[src/rtl/eva_regs_pkg.sv]
// eva_regs_pkg: shared types and constants for the EVA AHB register block.
// Word offsets, bus enums, FSM states and the CTRL bit index.
package eva_regs_pkg;

  localparam logic [2:0] REG_ID      = 3'd0;
  localparam logic [2:0] REG_SCRATCH = 3'd1;
  localparam logic [2:0] REG_CTRL    = 3'd2;
  localparam logic [2:0] REG_LOAD    = 3'd3;
  localparam logic [2:0] REG_CNT     = 3'd4;
  localparam logic [2:0] REG_RAW     = 3'd5;
  localparam logic [2:0] REG_MASK    = 3'd6;
  localparam logic [2:0] REG_STAT    = 3'd7;

  localparam int CTRL_EN_BIT = 0;

  localparam logic [2:0] HSIZE_WORD = 3'b010;

  typedef enum logic [1:0] {
    HTRANS_IDLE   = 2'd0,
    HTRANS_BUSY   = 2'd1,
    HTRANS_NONSEQ = 2'd2,
    HTRANS_SEQ    = 2'd3
  } htrans_t;

  typedef enum logic [1:0] {
    HRESP_OKAY  = 2'd0,
    HRESP_ERROR = 2'd1
  } hresp_t;

  typedef enum logic [2:0] {
    S_IDLE,
    S_ACCESS,
    S_WAIT,
    S_ERR1,
    S_ERR2
  } state_t;

endpackage

[src/rtl/eva_regs_timer.sv]
// eva_regs_timer: reloadable down-counter, expires once per LOAD+1
// enabled cycles; a direct load overrides counting.
module eva_regs_timer
  import eva_regs_pkg::*;
(
  input  logic        hclk,
  input  logic        rst_n,
  input  logic        en,
  input  logic [31:0] load,
  input  logic        load_wr,
  output logic [31:0] cnt,
  output logic        expire
);

  assign expire = en && (cnt == 32'd0);

  // Count down while enabled, reload on expiry or direct load.
  always_ff @(posedge hclk) begin
    if (!rst_n) begin
      cnt <= 32'd0;
    end else if (load_wr) begin
      cnt <= load;
    end else if (en) begin
      cnt <= (cnt == 32'd0) ? load : cnt - 32'd1;
    end
  end

endmodule

[src/rtl/eva_ahb_regs.sv]
// eva_ahb_regs: AHB-Lite register slave with timer and interrupt unit.
// Define EVA_REGS_RD_WAIT_EN to add one wait state to every good read.
module eva_ahb_regs
  import eva_regs_pkg::*;
#(
  parameter logic [31:0] ID_VAL = 32'hEFA0_0001
) (
  input  logic        hclk,
  input  logic        rst_n,
  input  logic        hsel,
  input  logic [1:0]  htrans,
  input  logic        hwrite,
  input  logic [31:0] haddr,
  input  logic [2:0]  hsize,
  input  logic [31:0] hwdata,
  input  logic        hready_in,
  output logic        hready_out,
  output logic [1:0]  hresp,
  output logic [31:0] hrdata,
  input  logic [31:0] irq_src,
  output logic [31:0] interrupt
);

  state_t      state;
  hresp_t      resp_q;
  logic        d_write;
  logic [2:0]  d_off;
  logic        accept;
  logic        err;
  logic        wr_en;
  logic        ctrl_en;
  logic [31:0] scratch;
  logic [31:0] load_q;
  logic [31:0] mask_q;
  logic [31:0] raw_q;
  logic [31:0] irq_q;
  logic [31:0] irq_set;
  logic [31:0] irq_clr;
  logic [31:0] cnt;
  logic [31:0] rd_mux;
  logic        load_wr;
  logic        expire;
  logic        unused_bits;

  assign unused_bits = ^{haddr[31:8], irq_src[0]};

  assign accept = hsel && hready_in &&
                  (htrans_t'(htrans) == HTRANS_NONSEQ ||
                   htrans_t'(htrans) == HTRANS_SEQ);

  assign err = (hsize != HSIZE_WORD) ||
               (haddr[1:0] != 2'b00) ||
               (haddr[7:5] != 3'b000);

  // Bus FSM: latches the address phase and registers ready/response.
  always_ff @(posedge hclk) begin
    if (!rst_n) begin
      state      <= S_IDLE;
      hready_out <= 1'b1;
      resp_q     <= HRESP_OKAY;
      d_write    <= 1'b0;
      d_off      <= 3'd0;
    end else begin
      unique case (state)
        S_WAIT: begin
          state      <= S_ACCESS;
          hready_out <= 1'b1;
          resp_q     <= HRESP_OKAY;
        end
        S_ERR1: begin
          state      <= S_ERR2;
          hready_out <= 1'b1;
          resp_q     <= HRESP_ERROR;
        end
        default: begin
          hready_out <= 1'b1;
          resp_q     <= HRESP_OKAY;
          if (accept) begin
            d_write <= hwrite;
            d_off   <= haddr[4:2];
            if (err) begin
              state      <= S_ERR1;
              hready_out <= 1'b0;
              resp_q     <= HRESP_ERROR;
            end
`ifdef EVA_REGS_RD_WAIT_EN
            else if (!hwrite) begin
              state      <= S_WAIT;
              hready_out <= 1'b0;
            end
`endif
            else begin
              state <= S_ACCESS;
            end
          end else begin
            state <= S_IDLE;
          end
        end
      endcase
    end
  end

  assign hresp   = resp_q;
  assign wr_en   = (state == S_ACCESS) && d_write;
  assign load_wr = wr_en && (d_off == REG_LOAD);
  assign irq_clr = (wr_en && d_off == REG_RAW) ? hwdata : 32'd0;
  assign irq_set = {irq_src[31:1] & ~irq_q[31:1], expire};

  // Writable register bank, updated in the write data phase.
  always_ff @(posedge hclk) begin
    if (!rst_n) begin
      scratch <= 32'd0;
      ctrl_en <= 1'b0;
      load_q  <= 32'd0;
      mask_q  <= 32'd0;
    end else if (wr_en) begin
      case (d_off)
        REG_SCRATCH: scratch <= hwdata;
        REG_CTRL:    ctrl_en <= hwdata[CTRL_EN_BIT];
        REG_LOAD:    load_q  <= hwdata;
        REG_MASK:    mask_q  <= hwdata;
        default:     ;
      endcase
    end
  end

  // Interrupt raw bits: edge/expiry set beats a same-cycle W1C clear.
  always_ff @(posedge hclk) begin
    if (!rst_n) begin
      irq_q <= 32'd0;
      raw_q <= 32'd0;
    end else begin
      irq_q <= irq_src;
      raw_q <= (raw_q & ~irq_clr) | irq_set;
    end
  end

  eva_regs_timer u_timer (
    .hclk    (hclk),
    .rst_n   (rst_n),
    .en      (ctrl_en),
    .load    (load_wr ? hwdata : load_q),
    .load_wr (load_wr),
    .cnt     (cnt),
    .expire  (expire)
  );

  // Read mux from the latched offset.
  always_comb begin
    rd_mux = 32'd0;
    case (d_off)
      REG_ID:      rd_mux = ID_VAL;
      REG_SCRATCH: rd_mux = scratch;
      REG_CTRL:    rd_mux = {31'd0, ctrl_en};
      REG_LOAD:    rd_mux = load_q;
      REG_CNT:     rd_mux = cnt;
      REG_RAW:     rd_mux = raw_q;
      REG_MASK:    rd_mux = mask_q;
      REG_STAT:    rd_mux = raw_q & mask_q;
      default:     rd_mux = 32'd0;
    endcase
  end

  assign hrdata = (state == S_ACCESS || state == S_WAIT) ? rd_mux : 32'd0;

  assign interrupt = raw_q & mask_q;

endmodule

[config.mk]
export PLATFORM = asap7
export DESIGN_NAME = eva_ahb_regs
export DESIGN_NICKNAME = d
export VERILOG_FILES = /design/src/rtl/eva_regs_pkg.sv /design/src/rtl/eva_regs_timer.sv /design/src/rtl/eva_ahb_regs.sv
export SDC_FILE = /design/constraint.sdc
export NUM_CORES = 1
export LEC_CHECK = 0
export BUFFER_PORTS_ARGS = -buffer_cell BUFx2_ASAP7_75t_R
export CAP_MARGIN = 0
export CORE_UTILIZATION = 58
export CORNER = BC
export CTS_CLUSTER_SIZE = 16
export DETAILED_ROUTE_END_ITERATION = 6
export GPL_TIMING_DRIVEN = 0
export PLACE_DENSITY = 0.86
export SYNTH_ARGS = -nofsm -noshare
export SYNTH_HDL_FRONTEND = slang
export SYNTH_SLANG_ARGS = --single-unit
[constraint.sdc]
# times in ps, capacitances in fF
create_clock -name hclk -period 270 [get_ports hclk]
set_input_delay 81 -clock hclk [delete_from_list [all_inputs] [get_ports hclk]]
set_output_delay 81 -clock hclk [all_outputs]
set_load 5 [all_outputs]
-- After elaboration in Yosys (flattened, before gate mapping)
Cells that the tools add are included.
W data, S select, Z words.
- memories: 0
- latch bits: 0
- RAM bits: 0
- logic and storage cells: 71
- output and inout bits: 67
- bits in registers: 203
- memory bits (read-only): 0
- input bits: 106
- multiplexer cells: 14
- divide/modulo/power cells: 0
- bitwise operators: 9
- shifts and indexed selects: 0
- reductions and logical operators: 22
- add/sub/neg operators: 1
- equality and inequality tests: 13
- magnitude comparators: 0
- $mul: 0
- operators by type and width (operator ; number):
    $pmux W32 S8 ; 1
    $mux W32 ; 6
    $and A32 B32 Y32 ; 2
    $logic_not A32 Y1 ; 1
    $not A32 Y32 ; 1
    $or A32 B32 Y32 ; 1
    $sub A32 B1 Y32 const B ; 1
    $and A31 B31 Y31 ; 1
    $not A31 Y31 ; 1
    $eq A3 B2 Y1 const B ; 4
    $eq A3 B3 Y1 const B ; 4
    $reduce_and A2 Y1 ; 5
    $eq A3 B1 Y1 const B ; 2
    $logic_and A1 B1 Y1 ; 6
    $pmux W3 S2 ; 1
    $eq A2 B2 Y1 const B ; 2
    $logic_or A1 B1 Y1 ; 4
    $reduce_bool A2 Y1 ; 2
    $reduce_or A4 Y1 ; 1
    $logic_not A3 Y1 ; 1
    $mux W1 ; 3
    $mux W3 ; 1
    $ne A3 B2 Y1 const B ; 1
    $not A1 Y1 ; 3
    other kinds (4) ; 4

-- Depth between registers and ports, before layout
Gate-level depths: netlist of the first run.
- word-level depth: 7
- gate-level depth with buffers: 9
- gate-level depth less buffers: 5

-- Cells and area by module
A second synthesis of the first run with hierarchy kept.
- cell total of the unflattened synthesis: 1341
- area total of the unflattened synthesis: 160.788 um2
- modules (own cells, without submodules) (module ; area an instance (um2) ; times used ; cells an instance):
    eva_ahb_regs ; 126.088 ; 1 ; 1036
    eva_regs_timer ; 34.700 ; 1 ; 305

-- Worst setup path before layout of the first run
OpenSTA, ideal clock, no wires.
- kind: reg2out
- start: reg d_off[1]
- end: out hrdata[18]
- stages on the path, launching flop included: 8
- data required time: 189.0 ps
- buffers on the path: 2
- setup slack: -8.0 ps
- arrival: 197.0 ps
- path through: DFFHQNx1 -> INVx1 -> OR3x1 -> BUFx2 -> BUFx2 -> OA22x2 -> AND3x1 -> NOR2x1
- longest elaborated chain between the ends: 3
- elaborated cells between the ends (all ways): 10
- classes of those cells: 7 x eq/ne; 2 x mux; 1 x reduce/logical
- RTL lines (element ; line ; RTL):
    start, declared ; eva_ahb_regs.sv:27 ; logic [2:0] d_off;
    start signal, assigned ; eva_ahb_regs.sv:80 ; d_off <= haddr[4:2];
    $eq A3 B3 Y1 (tied with other cells) ; eva_ahb_regs.sv:151 ; case (d_off)
    $pmux W32 S8 * ; eva_ahb_regs.sv:151 ;
    $mux W32 * ; eva_ahb_regs.sv:164 ; assign hrdata = (state == S_ACCESS || state == S_WAIT) ? rd_mux : 32'd0;
    end, declared ; eva_ahb_regs.sv:19 ; output logic [31:0] hrdata,
Mark *: on every way between the ends. The rest lies on a longest branch, timed or not.

-- Worst setup path in the final report of the first run
- start: reg d_off[1]
- end: out hrdata[31]
The elaborated chain is that of the path after synthesis.

==> flow_summary_export.csv, run 1 <==
group,metric,value,unit
pwr,switching_share,0.241,
critical_path,arrival,277,ps
critical_path,cpMostUsedCell,"BUFx6f",
layout,final_cell_mix,"200 x DFFHQNx1, 169 x BUFx2, 135 x OA211x2",
floorplanning,die_area,335,um2
timing,finalSetupViolCount,32,
pwr,leakage,130,nW
timing,relSlewSlack,0.827,
critical_path,cp.depth,7,
global_routing,grt_pass1_wl,6450,um
synth,ys_seq_area_frac,0.380,
pwr,p_int,1.78,mW
layout,area_growth,16.2,%
global_routing,grt_util_m3,0.302,
critical_path,r2r-start,"u_timer.cnt[3]",
synth,async_flop_share,0,
status,status,"finished with violations",
timing,clock_skew,5.67,ps
placement,place_congestion,0.652,
routing,wl_m4,764,um
cts,clk_latency,72,ps
cts,clk_pin_slew_worst_paths,13,ps
routing,viasPerCell,8.81,
cts,postCtsHoldBufs,0,
timing,fin_ws,-87.6,ps
cts,numCtsBuffers,24,
synth,synth_compound_area_frac,0.292,
timing,fin_hold_ws,19.6,ps
critical_path,worstPathCellList,"BUFx6f, OR3x2, BUFx6f, OA22x2, OA211x2, AOI21x1, BUFx3",
global_routing,grt_busiest_layer,"M2",
routing,wl_m3,2090,um
pwr,combPwrFrac,0.088,
synth,synth_comb_area_leader,"compound AO/OA/AOI/OAI gates",
floorplanning,start_util,0.585,
layout,layout_commonest_cell,"DFFHQNx1",
routing,num_vias,13200,
pwr,cellPowerDensity,13100,mW/mm2
layout,antenna_cells,0,
global_routing,use_m4,0.0505,
timing,fin_crit,358,ps
timing,slew_viol_final,0,
critical_path,start_kind,"register",
layout,drive_gt1_frac,0.484,
synth,synth-xor-area-share,0.0240,
cts,cts_num_sinks,201,
routing,drcViolationCount,0,
cts,root_buffer,"BUFx4",
cts,cts_buffer_depth,3,
critical_path,path_max_fanout,6,
timing,tightest_slew,55.4,ps
placement,pre_cts_slack,-31.7,ps
critical_path,crit_path_end_kind,"output pin",
timing,rsz0062_at_grt,"yes",
critical_path,critical_path.top_delay_family,"buffers and inverters",
placement,hpwlAfterDp,3330,um
floorplanning,core,263,um2
placement,numPortBuffers,144,
pwr,seqPwrFrac,0.503,
routing,drtIter0Drc,388,
timing,fin_crit_sh,1.32,
timing,finalHoldViolCount,0,
floorplanning,ios,173,
critical_path,cp_data_required_time,189,ps
routing,wl_m2,1400,um
timing,tns,-2594,ps
critical_path,crit_type,"register to output pin",
synth,synthAdderAreaFrac,0,
synth,synth_simple_gate_area_frac,0.227,
synth,yosysUniqueCellTypes,42,
synth,synth.net_count,1274,
critical_path,crit_buf_inv,3,
synth,synth_warnings,1,
routing,dr.pass1.iters,4,
layout,final_nets,1468,
routing,ant_nets,0,
status,violations,"setup timing",
synth,synthFlopType,"DFFHQNx1",
pwr,peakVddDrop,0.00521,V
cts,htree_levels,1,
global_routing,gr-total-overflow,0,
routing,routed_wl,4430,um
critical_path,slowest_delay,51,ps
global_routing,grt_use_total,0.151,
floorplanning,rows,60,
job,cap_viol_max_count,0,
synth,synthCells,1168,
global_routing,grt_use_m2,0.350,
critical_path,worstRegToRegCells,7,
timing,max_freq,2.80,GHz
floorplanning,die-width,18.3,um
hold_path,whs_path_depth,2,
synth,synth_seq_cells,201,
floorplanning,die_h,18.3,um
critical_path,setup.worst_path.start,"d_off[1]",
hold_path,hold_path.class,"primary input to register",
pwr,switchingPower,0.565,mW
critical_path,timing.critical_path.slowest_stage_cell,"DFFHQNx2",
global_routing,grt_max_degree,13,
global_routing,grt_pass1_vias,11500,
hold_path,hp-start,"irq_src[22]",
pwr,pwr-share-clk,0.409,
synth,syn_area,154,um2
synth,syn_avg_cell_area,0.132,um2
cts,cts_tree,"done",
routing,wl_per_cell,2.96,um
==> layer usage <==
metal  vias up  share of wire
M7           -              0
M1        4633              -
M4         211           0.17
M2        6909           0.32
M6           0        0.00090
M3        1434           0.47
M5           4          0.040
==> power groups by stage <==
stage	Sequential (mW)	Combinational, mW	Clock [mW]
2_1_floorplan	1.21	0.117	0
3_3_place_gp	1.21	0.179	0
3_5_place_dp	1.21	0.181	0
4_1_cts	1.18	0.197	0.950
5_1_grt	1.18	0.211	0.985
6_report	1.18	0.206	0.959
==> cells in the mapped netlist, types with 6 or more instances <==
cell type / n / area share
OA211x2: 135 / 0.10
OA33x2: 21 / 0.020
AO21x1: 39 / 0.022
OA22x2: 42 / 0.040
OA31x2: 6 / 0.0085
AND5x1: 12 / 0.0091
OA21x2: 44 / 0.029
NOR2x1: 63 / 0.036
INVx1: 88 / 0.025
AND3x1: 50 / 0.028
BUFx3: 11 / 0.0062
BUFx2: 82 / 0.039
AND4x1: 24 / 0.016
AO32x1: 38 / 0.029
XNOR2x2: 21 / 0.022
OR2x2: 14 / 0.0079
DFFHQNx1: 201 / 0.38
AND2x2: 53 / 0.030
NAND2x1: 122 / 0.069
AOI21x1: 25 / 0.019
OR3x1: 32 / 0.018
==> path summary, 6_finish.rpt <==
path | slack [ps] | end
worst min-delay path | 20 | irq_q[22]
worst max-delay path | -88 | hrdata[31]
worst max register to register | 37 | u_timer.cnt[5]
worst min register to register | 30 | raw_q[19]
==> repair_timing <==
item	in CTS	in global routing
gates cloned	4	1
setup buffers	15	6
setup endpoints to repair	32	32
pin swaps	10	7
gates resized for setup	95	17
==> area by class of cell <==
type	instances	area (um2)
buffer	99	9.26
clock buffer	39	5.82
clock inverter	2	0.219
fill	1262	84.2
inverter	88	3.92
multi-input combinational	779	84.1
sequential	201	58.6
tap	120	3.50
tie	1	0.0437
timing repair buffer	168	13.6
==> worst reg2reg max path, stage by stage (launching register included) <==
cell,delay [ps]
DFFHQNx1,54
AND5x2,40
AND4x1,29
BUFx6f,19
NAND3x2,19
BUFx6f,24
OA211x2,24
OA21x2,17
==> cell families (layout without fill, tap and decap cells) <==
family | Yosys count | count (layout)
AO/OA/AOI/OAI | 372 | 372
XOR/XNOR | 23 | 23
other | 1 | 1
AND/OR/NAND/NOR | 383 | 384
flip-flops | 201 | 201
buffers and inverters | 188 | 396
==> registers in the layout (all words and copies together), names as in the netlist <==
signal,flops
state,3
d_write,1
mask_q,32
u_timer.cnt,32
hready_out,1
scratch,32
ctrl_en,1
irq_q,31
d_off,3
raw_q,32
load_q,32
hresp,1
==> through the flow <==
step | instances | util | total power, mW | cell area (um2)
CTS | 1491 | 0.676 | 2.33 | 178
global route | 1497 | 0.680 | 2.38 | 179
detailed placement | 1432 | 0.639 | 1.39 | 168
finish | 1497 | 0.680 | 2.34 | 179
floorplan | 1168 | - | 1.32 | 154
global placement | 1432 | 0.639 | 1.39 | 168
Note: power is estimated with default switching activity, not from simulation.
==> run 2: changes to the inputs <==
--- a/config.mk
+++ b/config.mk
@@ -5,14 +5,15 @@
 export SDC_FILE = /design/constraint.sdc
 export NUM_CORES = 1
 export LEC_CHECK = 0
+export ABC_AREA = 1
 export BUFFER_PORTS_ARGS = -buffer_cell BUFx2_ASAP7_75t_R
 export CAP_MARGIN = 0
-export CORE_UTILIZATION = 58
+export CORE_UTILIZATION = 59
 export CORNER = BC
 export CTS_CLUSTER_SIZE = 16
 export DETAILED_ROUTE_END_ITERATION = 6
 export GPL_TIMING_DRIVEN = 0
-export PLACE_DENSITY = 0.86
+export PLACE_DENSITY = 0.87
 export SYNTH_ARGS = -nofsm -noshare
 export SYNTH_HDL_FRONTEND = slang
 export SYNTH_SLANG_ARGS = --single-unit
==> flow_summary_export.csv, run 2 <==
group,metric,value,unit
status,status,"finished with violations",
status,violations,"setup timing",
routing,wl_m2,1370,um
global_routing,grt_pass1_vias,11700,
pwr,cellPowerDensity,12200,mW/mm2
synth,synth.net_count,1327,
routing,drcViolationCount,0,
routing,wl_m4,534,um
pwr,seqPwrFrac,0.517,
layout,layout_commonest_cell,"NAND2x1",
critical_path,arrival,273,ps
timing,fin_crit_sh,1.31,
critical_path,worstRegToRegCells,10,
routing,routed_wl,4070,um
critical_path,r2r_slack,13,ps
timing,max_freq,2.82,GHz
timing,finalHoldViolCount,0,
timing,slew_viol_final,0,
cts,root_buffer,"BUFx4",
critical_path,cpMostUsedCell,"BUFx6f",
synth,netlist_top_cells_count,"259 x NAND2x1, 201 x DFFHQNx1, 104 x AOI21x1, 92 x OA211x2",
placement,place_congestion,0.625,
layout,fillCellCount,1340,
cts,clk_latency,71,ps
cts,cts_tree,"done",
global_routing,grt_use_total,0.141,
synth,syn_area,159,um2
synth,synth_warnings,1,
layout,final_cell_mix,"256 x NAND2x1, 198 x DFFHQNx1, 158 x BUFx2",
layout,utilization,0.700,
layout,multiInputGateArea,89.5,um2
floorplanning,start_util,0.599,
routing,wl_per_cell,2.61,um
cts,postCtsHoldBufs,0,
layout,drive_gt1_frac,0.402,
pwr,peakVddDrop,0.0105,V
cts,cts_num_sinks,201,
routing,dr.pass1.iters,5,
pwr,p_int,1.73,mW
routing,viasPerCell,8.01,
critical_path,slowest_delay,56,ps
floorplanning,die_area,339,um2
global_routing,grt_max_degree,13,
critical_path,critical_path.top_delay_family,"buffers and inverters",
timing,fin_hold_ws,22.0,ps
floorplanning,core,265,um2
placement,hpwlAfterDp,2900,um
floorplanning,rows,60,
critical_path,crit_path_end_kind,"output pin",
placement,numPortBuffers,144,
critical_path,r2r-end,"scratch[27]",
cts,numCtsBuffers,23,
critical_path,crit_type,"register to output pin",
hold_path,hold_path.class,"primary input to register",
synth,synthFlopType,"DFFHQNx1",
synth,synth_seq_cells,201,
pwr,leakage,132,nW
timing,finalSetupViolCount,32,
pwr,switching_share,0.236,
synth,synthTopCellsByArea,"DFFHQNx1 37%, NAND2x1 14%, AOI21x1 7.6%",
routing,ant_nets,0,
timing,clock_skew,5.96,ps
synth,async_flop_share,0,
floorplanning,ios,173,
synth,yosysMostFrequentCell,"NAND2x1",
pwr,pwr-share-clk,0.394,
layout,area_growth,16.8,%
floorplanning,die_h,18.4,um
job,cap_viol_max_count,0,
placement,pre_cts_slack,-49.9,ps
routing,num_vias,12500,
global_routing,grt_pass1_wl,6150,um
layout,final_nets,1530,
critical_path,worstPathCellList,"BUFx6f, AND3x1, BUFx6f, INVx8, BUFx12f, OA221x2, AOI21x1, BUFx3",
critical_path,crit_buf_inv,5,
synth,syn_avg_cell_area,0.130,um2
synth,yosys.area.top_type,"DFFHQNx1",
hold_path,whs_path_depth,2,
timing,fin_ws,-84.1,ps
synth,ys_seq_area_frac,0.369,
timing,rsz0062_at_grt,"yes",
layout,antenna_cells,0,
critical_path,start_kind,"register",
timing,tightest_slew,58.7,ps
critical_path,setup.worst_path.start,"d_off[0]",
floorplanning,die-width,18.4,um
pwr,switchingPower,0.535,mW
synth,synthCells,1221,
synth,synth_top_area_frac,0.369,
cts,cts_buffer_depth,3,
timing,relSlewSlack,0.817,
critical_path,path_max_fanout,6,
timing,fin_crit,354,ps
global_routing,gr-total-overflow,0,
pwr,combPwrFrac,0.089,
synth,yosysUniqueCellTypes,39,
cts,clk_pin_slew_worst_paths,13,ps
critical_path,crit_end,"hrdata[29]",
routing,wl_m3,2020,um
layout,regArea,58.7,um2
critical_path,timing.critical_path.slowest_stage_cell,"DFFHQNx2",
cts,htree_levels,1,
routing,drtIter0Drc,210,
critical_path,r2r-start,"d_off[0]",
critical_path,cp.depth,8,
critical_path,cp_data_required_time,189,ps
## run 2: layout make-up
cell class / count / share of cell area
inverters: 93 / 0.0238
well taps: 120 / 0.0189
clock buffers: 39 / 0.0293
repair buffers: 177 / 0.0802
flip-flops and latches: 201 / 0.316
multi-input cells: 845 / 0.483
tie cells: 1 / 0.000236
plain buffers: 81 / 0.0479
repair inverters: 1 / 0.000472
clock inverters: 1 / 0.000393
## run 2: kinds of logic (layout without fill, tap and decap cells)
family	Yosys count	count (layout)	share of synthesized area
AOI/OAI and AO/OA	389	389	0.286
and+or+nand+nor	436	436	0.256
buffers and inverters	174	392	0.0689
other	1	1	0.000276
xor gates and xnor gates	20	20	0.0202
DFF	201	201	0.369
## run 2: power by group through the flow
stage | Combinational [mW] | Sequential, mW | Clock, mW
floorplan | 0.122 | 1.20 | 0
global placement | 0.180 | 1.20 | 0
detailed placement | 0.182 | 1.21 | 0
CTS | 0.198 | 1.17 | 0.887
global route | 0.208 | 1.17 | 0.922
finish | 0.201 | 1.17 | 0.892
## run 2: worst min-delay path by stage
stage / end / slack, ps / start
floorplan: raw_q[10] / 34 / irq_q[10]
detailed placement: raw_q[5] / 35 / irq_q[5]
finish: irq_q[30] / 22 / irq_src[30]
global route: irq_q[26] / 18 / irq_src[26]
CTS: irq_q[26] / 21 / irq_src[26]
global placement: raw_q[9] / 34 / irq_q[9]
## run 2: what timing repair did
item,CTS,global route
gates cloned,7,0
pin swaps,20,11
setup buffers,24,3
resized for setup,128,7
endpoints found under the setup margin,32,32
hold endpoints to repair,0,0
## run 2: routing by layer
layer  track usage  part of all wire
M2           0.318              0.34
M3           0.298              0.50
M4          0.0373              0.13
M5          0.0319             0.035
M6               0                 0
M7               0                 0
## run 2: stage by stage
step	instance area [um2]	TNS, ps	cells	power (mW)
floorplan	159	-6.05	1221	1.33
global placement	173	-1136	1485	1.39
detailed placement	173	-1145	1485	1.39
CTS	185	-2374	1556	2.26
global route	186	-2735	1559	2.30
finish	186	-2498	1559	2.26
==> run 3: changes to the inputs <==
--- a/config.mk
+++ b/config.mk
@@ -8,12 +8,13 @@
 export ABC_AREA = 1
 export BUFFER_PORTS_ARGS = -buffer_cell BUFx2_ASAP7_75t_R
 export CAP_MARGIN = 0
+export CORE_MARGIN = 2
 export CORE_UTILIZATION = 59
 export CORNER = BC
 export CTS_CLUSTER_SIZE = 16
 export DETAILED_ROUTE_END_ITERATION = 6
 export GPL_TIMING_DRIVEN = 0
-export PLACE_DENSITY = 0.87
+export PLACE_DENSITY = 0.83
 export SYNTH_ARGS = -nofsm -noshare
 export SYNTH_HDL_FRONTEND = slang
 export SYNTH_SLANG_ARGS = --single-unit
==> flow_summary_export.csv, run 3 (same netlist as run 2, synthesis figures left out) <==
group,metric,value,unit
cts,clk_pin_slew_worst_paths,12,ps
timing,fin_hold_ws,19.8,ps
routing,dr.pass1.iters,4,
critical_path,r2r-start,"u_timer.cnt[0]",
routing,wl_m2,1420,um
critical_path,crit_path_end_kind,"output pin",
pwr,peakVddDrop,0.00774,V
timing,fin_crit_sh,1.30,
routing,viasPerCell,7.95,
cts,cts_buffer_depth,3,
critical_path,crit_type,"register to output pin",
layout,layoutNonFillerInstCount,1555,
critical_path,arrival,271,ps
pwr,leakage,131,nW
routing,num_vias,12400,
floorplanning,start_util,0.601,
timing,fin_crit,352,ps
hold_path,hold_path.class,"primary input to register",
global_routing,grt_pass1_vias,11300,
timing,relSlewSlack,0.815,
critical_path,worstRegToRegCells,10,
cts,htree_levels,1,
floorplanning,rows,60,
global_routing,grt_max_degree,12,
placement,numPortBuffers,144,
routing,drtIter0Drc,265,
placement,place_congestion,0.615,
floorplanning,core,264,um2
placement,placed_area,173,um2
cts,numCtsBuffers,24,
critical_path,cp_data_required_time,189,ps
timing,clock_skew,5.06,ps
cts,cts_tree,"done",
routing,routed_wl,4200,um
pwr,cellPowerDensity,12500,mW/mm2
floorplanning,die_h,20.4,um
timing,tightest_slew,59.3,ps
placement,pre_cts_slack,-52.2,ps
layout,final_nets,1525,
critical_path,r2r_slack,31,ps
placement,hpwlAfterDp,3060,um
critical_path,slowest_delay,51,ps
timing,finalSetupViolCount,32,
critical_path,path_max_fanout,5,
cts,postCtsHoldBufs,0,
timing,max_freq,2.84,GHz
cts,root_buffer,"BUFx4",
routing,wl_per_cell,2.70,um
layout,stdcell_area,185,um2
floorplanning,ios,173,
layout,antenna_cells,0,
placement,dp_cells,1485,
hold_path,whs_path_depth,2,
routing,drcViolationCount,0,
status,violations,"setup timing",
routing,wl_m3,2070,um
layout,final_cell_mix,"257 x NAND2x1, 199 x DFFHQNx1, 161 x BUFx2",
timing,fin_ws,-82.2,ps
timing,slew_viol_final,0,
floorplanning,die_area,416,um2
hold_path,hp-start,"irq_src[9]",
layout,area_growth,16.4,%
cts,cts_num_sinks,201,
global_routing,grt_use_total,0.117,
cts,clk_latency,72,ps
layout,layout_commonest_cell,"NAND2x1",
timing,tns,-2459,ps
timing,rsz0062_at_grt,"yes",
status,status,"finished with violations",
hold_path,hold-path-endpoint,"irq_q[9]",
critical_path,start_kind,"register",
routing,ant_nets,0,
critical_path,r2r-end,"u_timer.cnt[6]",
layout,drive_gt1_frac,0.399,
critical_path,timing.critical_path.slowest_stage_cell,"DFFHQNx2",
timing,finalHoldViolCount,0,
global_routing,gr-total-overflow,0,
routing,wl_m4,570,um
critical_path,worstPathCellList,"INVx2, AND3x1, BUFx6f, INVx8, BUFx4, OA211x2, AOI21x1, BUFx3",
job,cap_viol_max_count,0,
global_routing,grt_pass1_wl,6230,um
floorplanning,die-width,20.4,um
[run 3: final cells by class]
cell class	instances	area (um2)
buffer	81	8.76
clock buffer	41	5.70
clock inverter	1	0.117
fill	1380	79.3
inverter	93	4.40
multi-input combinational	845	89.5
sequential	201	58.6
tap	120	3.50
tie	1	0.0437
timing repair buffer	171	14.1
timing repair inverter	1	0.0875
[run 3: worst max-delay path, delay by kind of cell, from the launching register on]
family	cells	cell delay, ps
AO/OA/AOI/OAI	2	35
buffers and inverters	5	81
flip-flops	1	51
AND/OR/NAND/NOR	1	22
[run 3: what timing repair did]
action                     4_1_cts  5_1_grt
pin swaps                        4        0
cloned                           6        0
setup buffers                   20        2
setup endpoints to repair       32       32
gates resized for setup        122        6
[run 3: per-layer routing]
| layer | share of wire | global-route usage |
|---|---|---|
| M2 | 0.34 | 0.262 |
| M3 | 0.49 | 0.249 |
| M4 | 0.14 | 0.0352 |
| M5 | 0.032 | 0.0210 |
| M6 | 0 | 0 |
| M7 | 0 | 0 |
[run 3: worst max path at each step]
| stage | start | end | slack (ps) |
|---|---|---|---|
| after detailed placement | d_off[0] | hrdata[20] | -52 |
| after global placement | d_off[0] | hrdata[22] | -50 |
| final | d_off[1] | hrdata[28] | -82 |
| after CTS | d_off[0] | hrdata[28] | -77 |
| after global routing | d_off[0] | hrdata[0] | -87 |
| after floorplan | d_off[0] | hrdata[20] | -3 |
[run 3: where the power goes]
part,internal (mW),switching [mW]
registers,1.15,0.0194
logic,0.0949,0.112
clock network,0.513,0.413
[run 3: stage by stage]
step	util	power, mW
2_1_floorplan	-	1.33
3_3_place_gp	0.654	1.39
3_5_place_dp	0.654	1.39
4_1_cts	0.698	2.30
5_1_grt	0.700	2.35
6_report	0.700	2.31
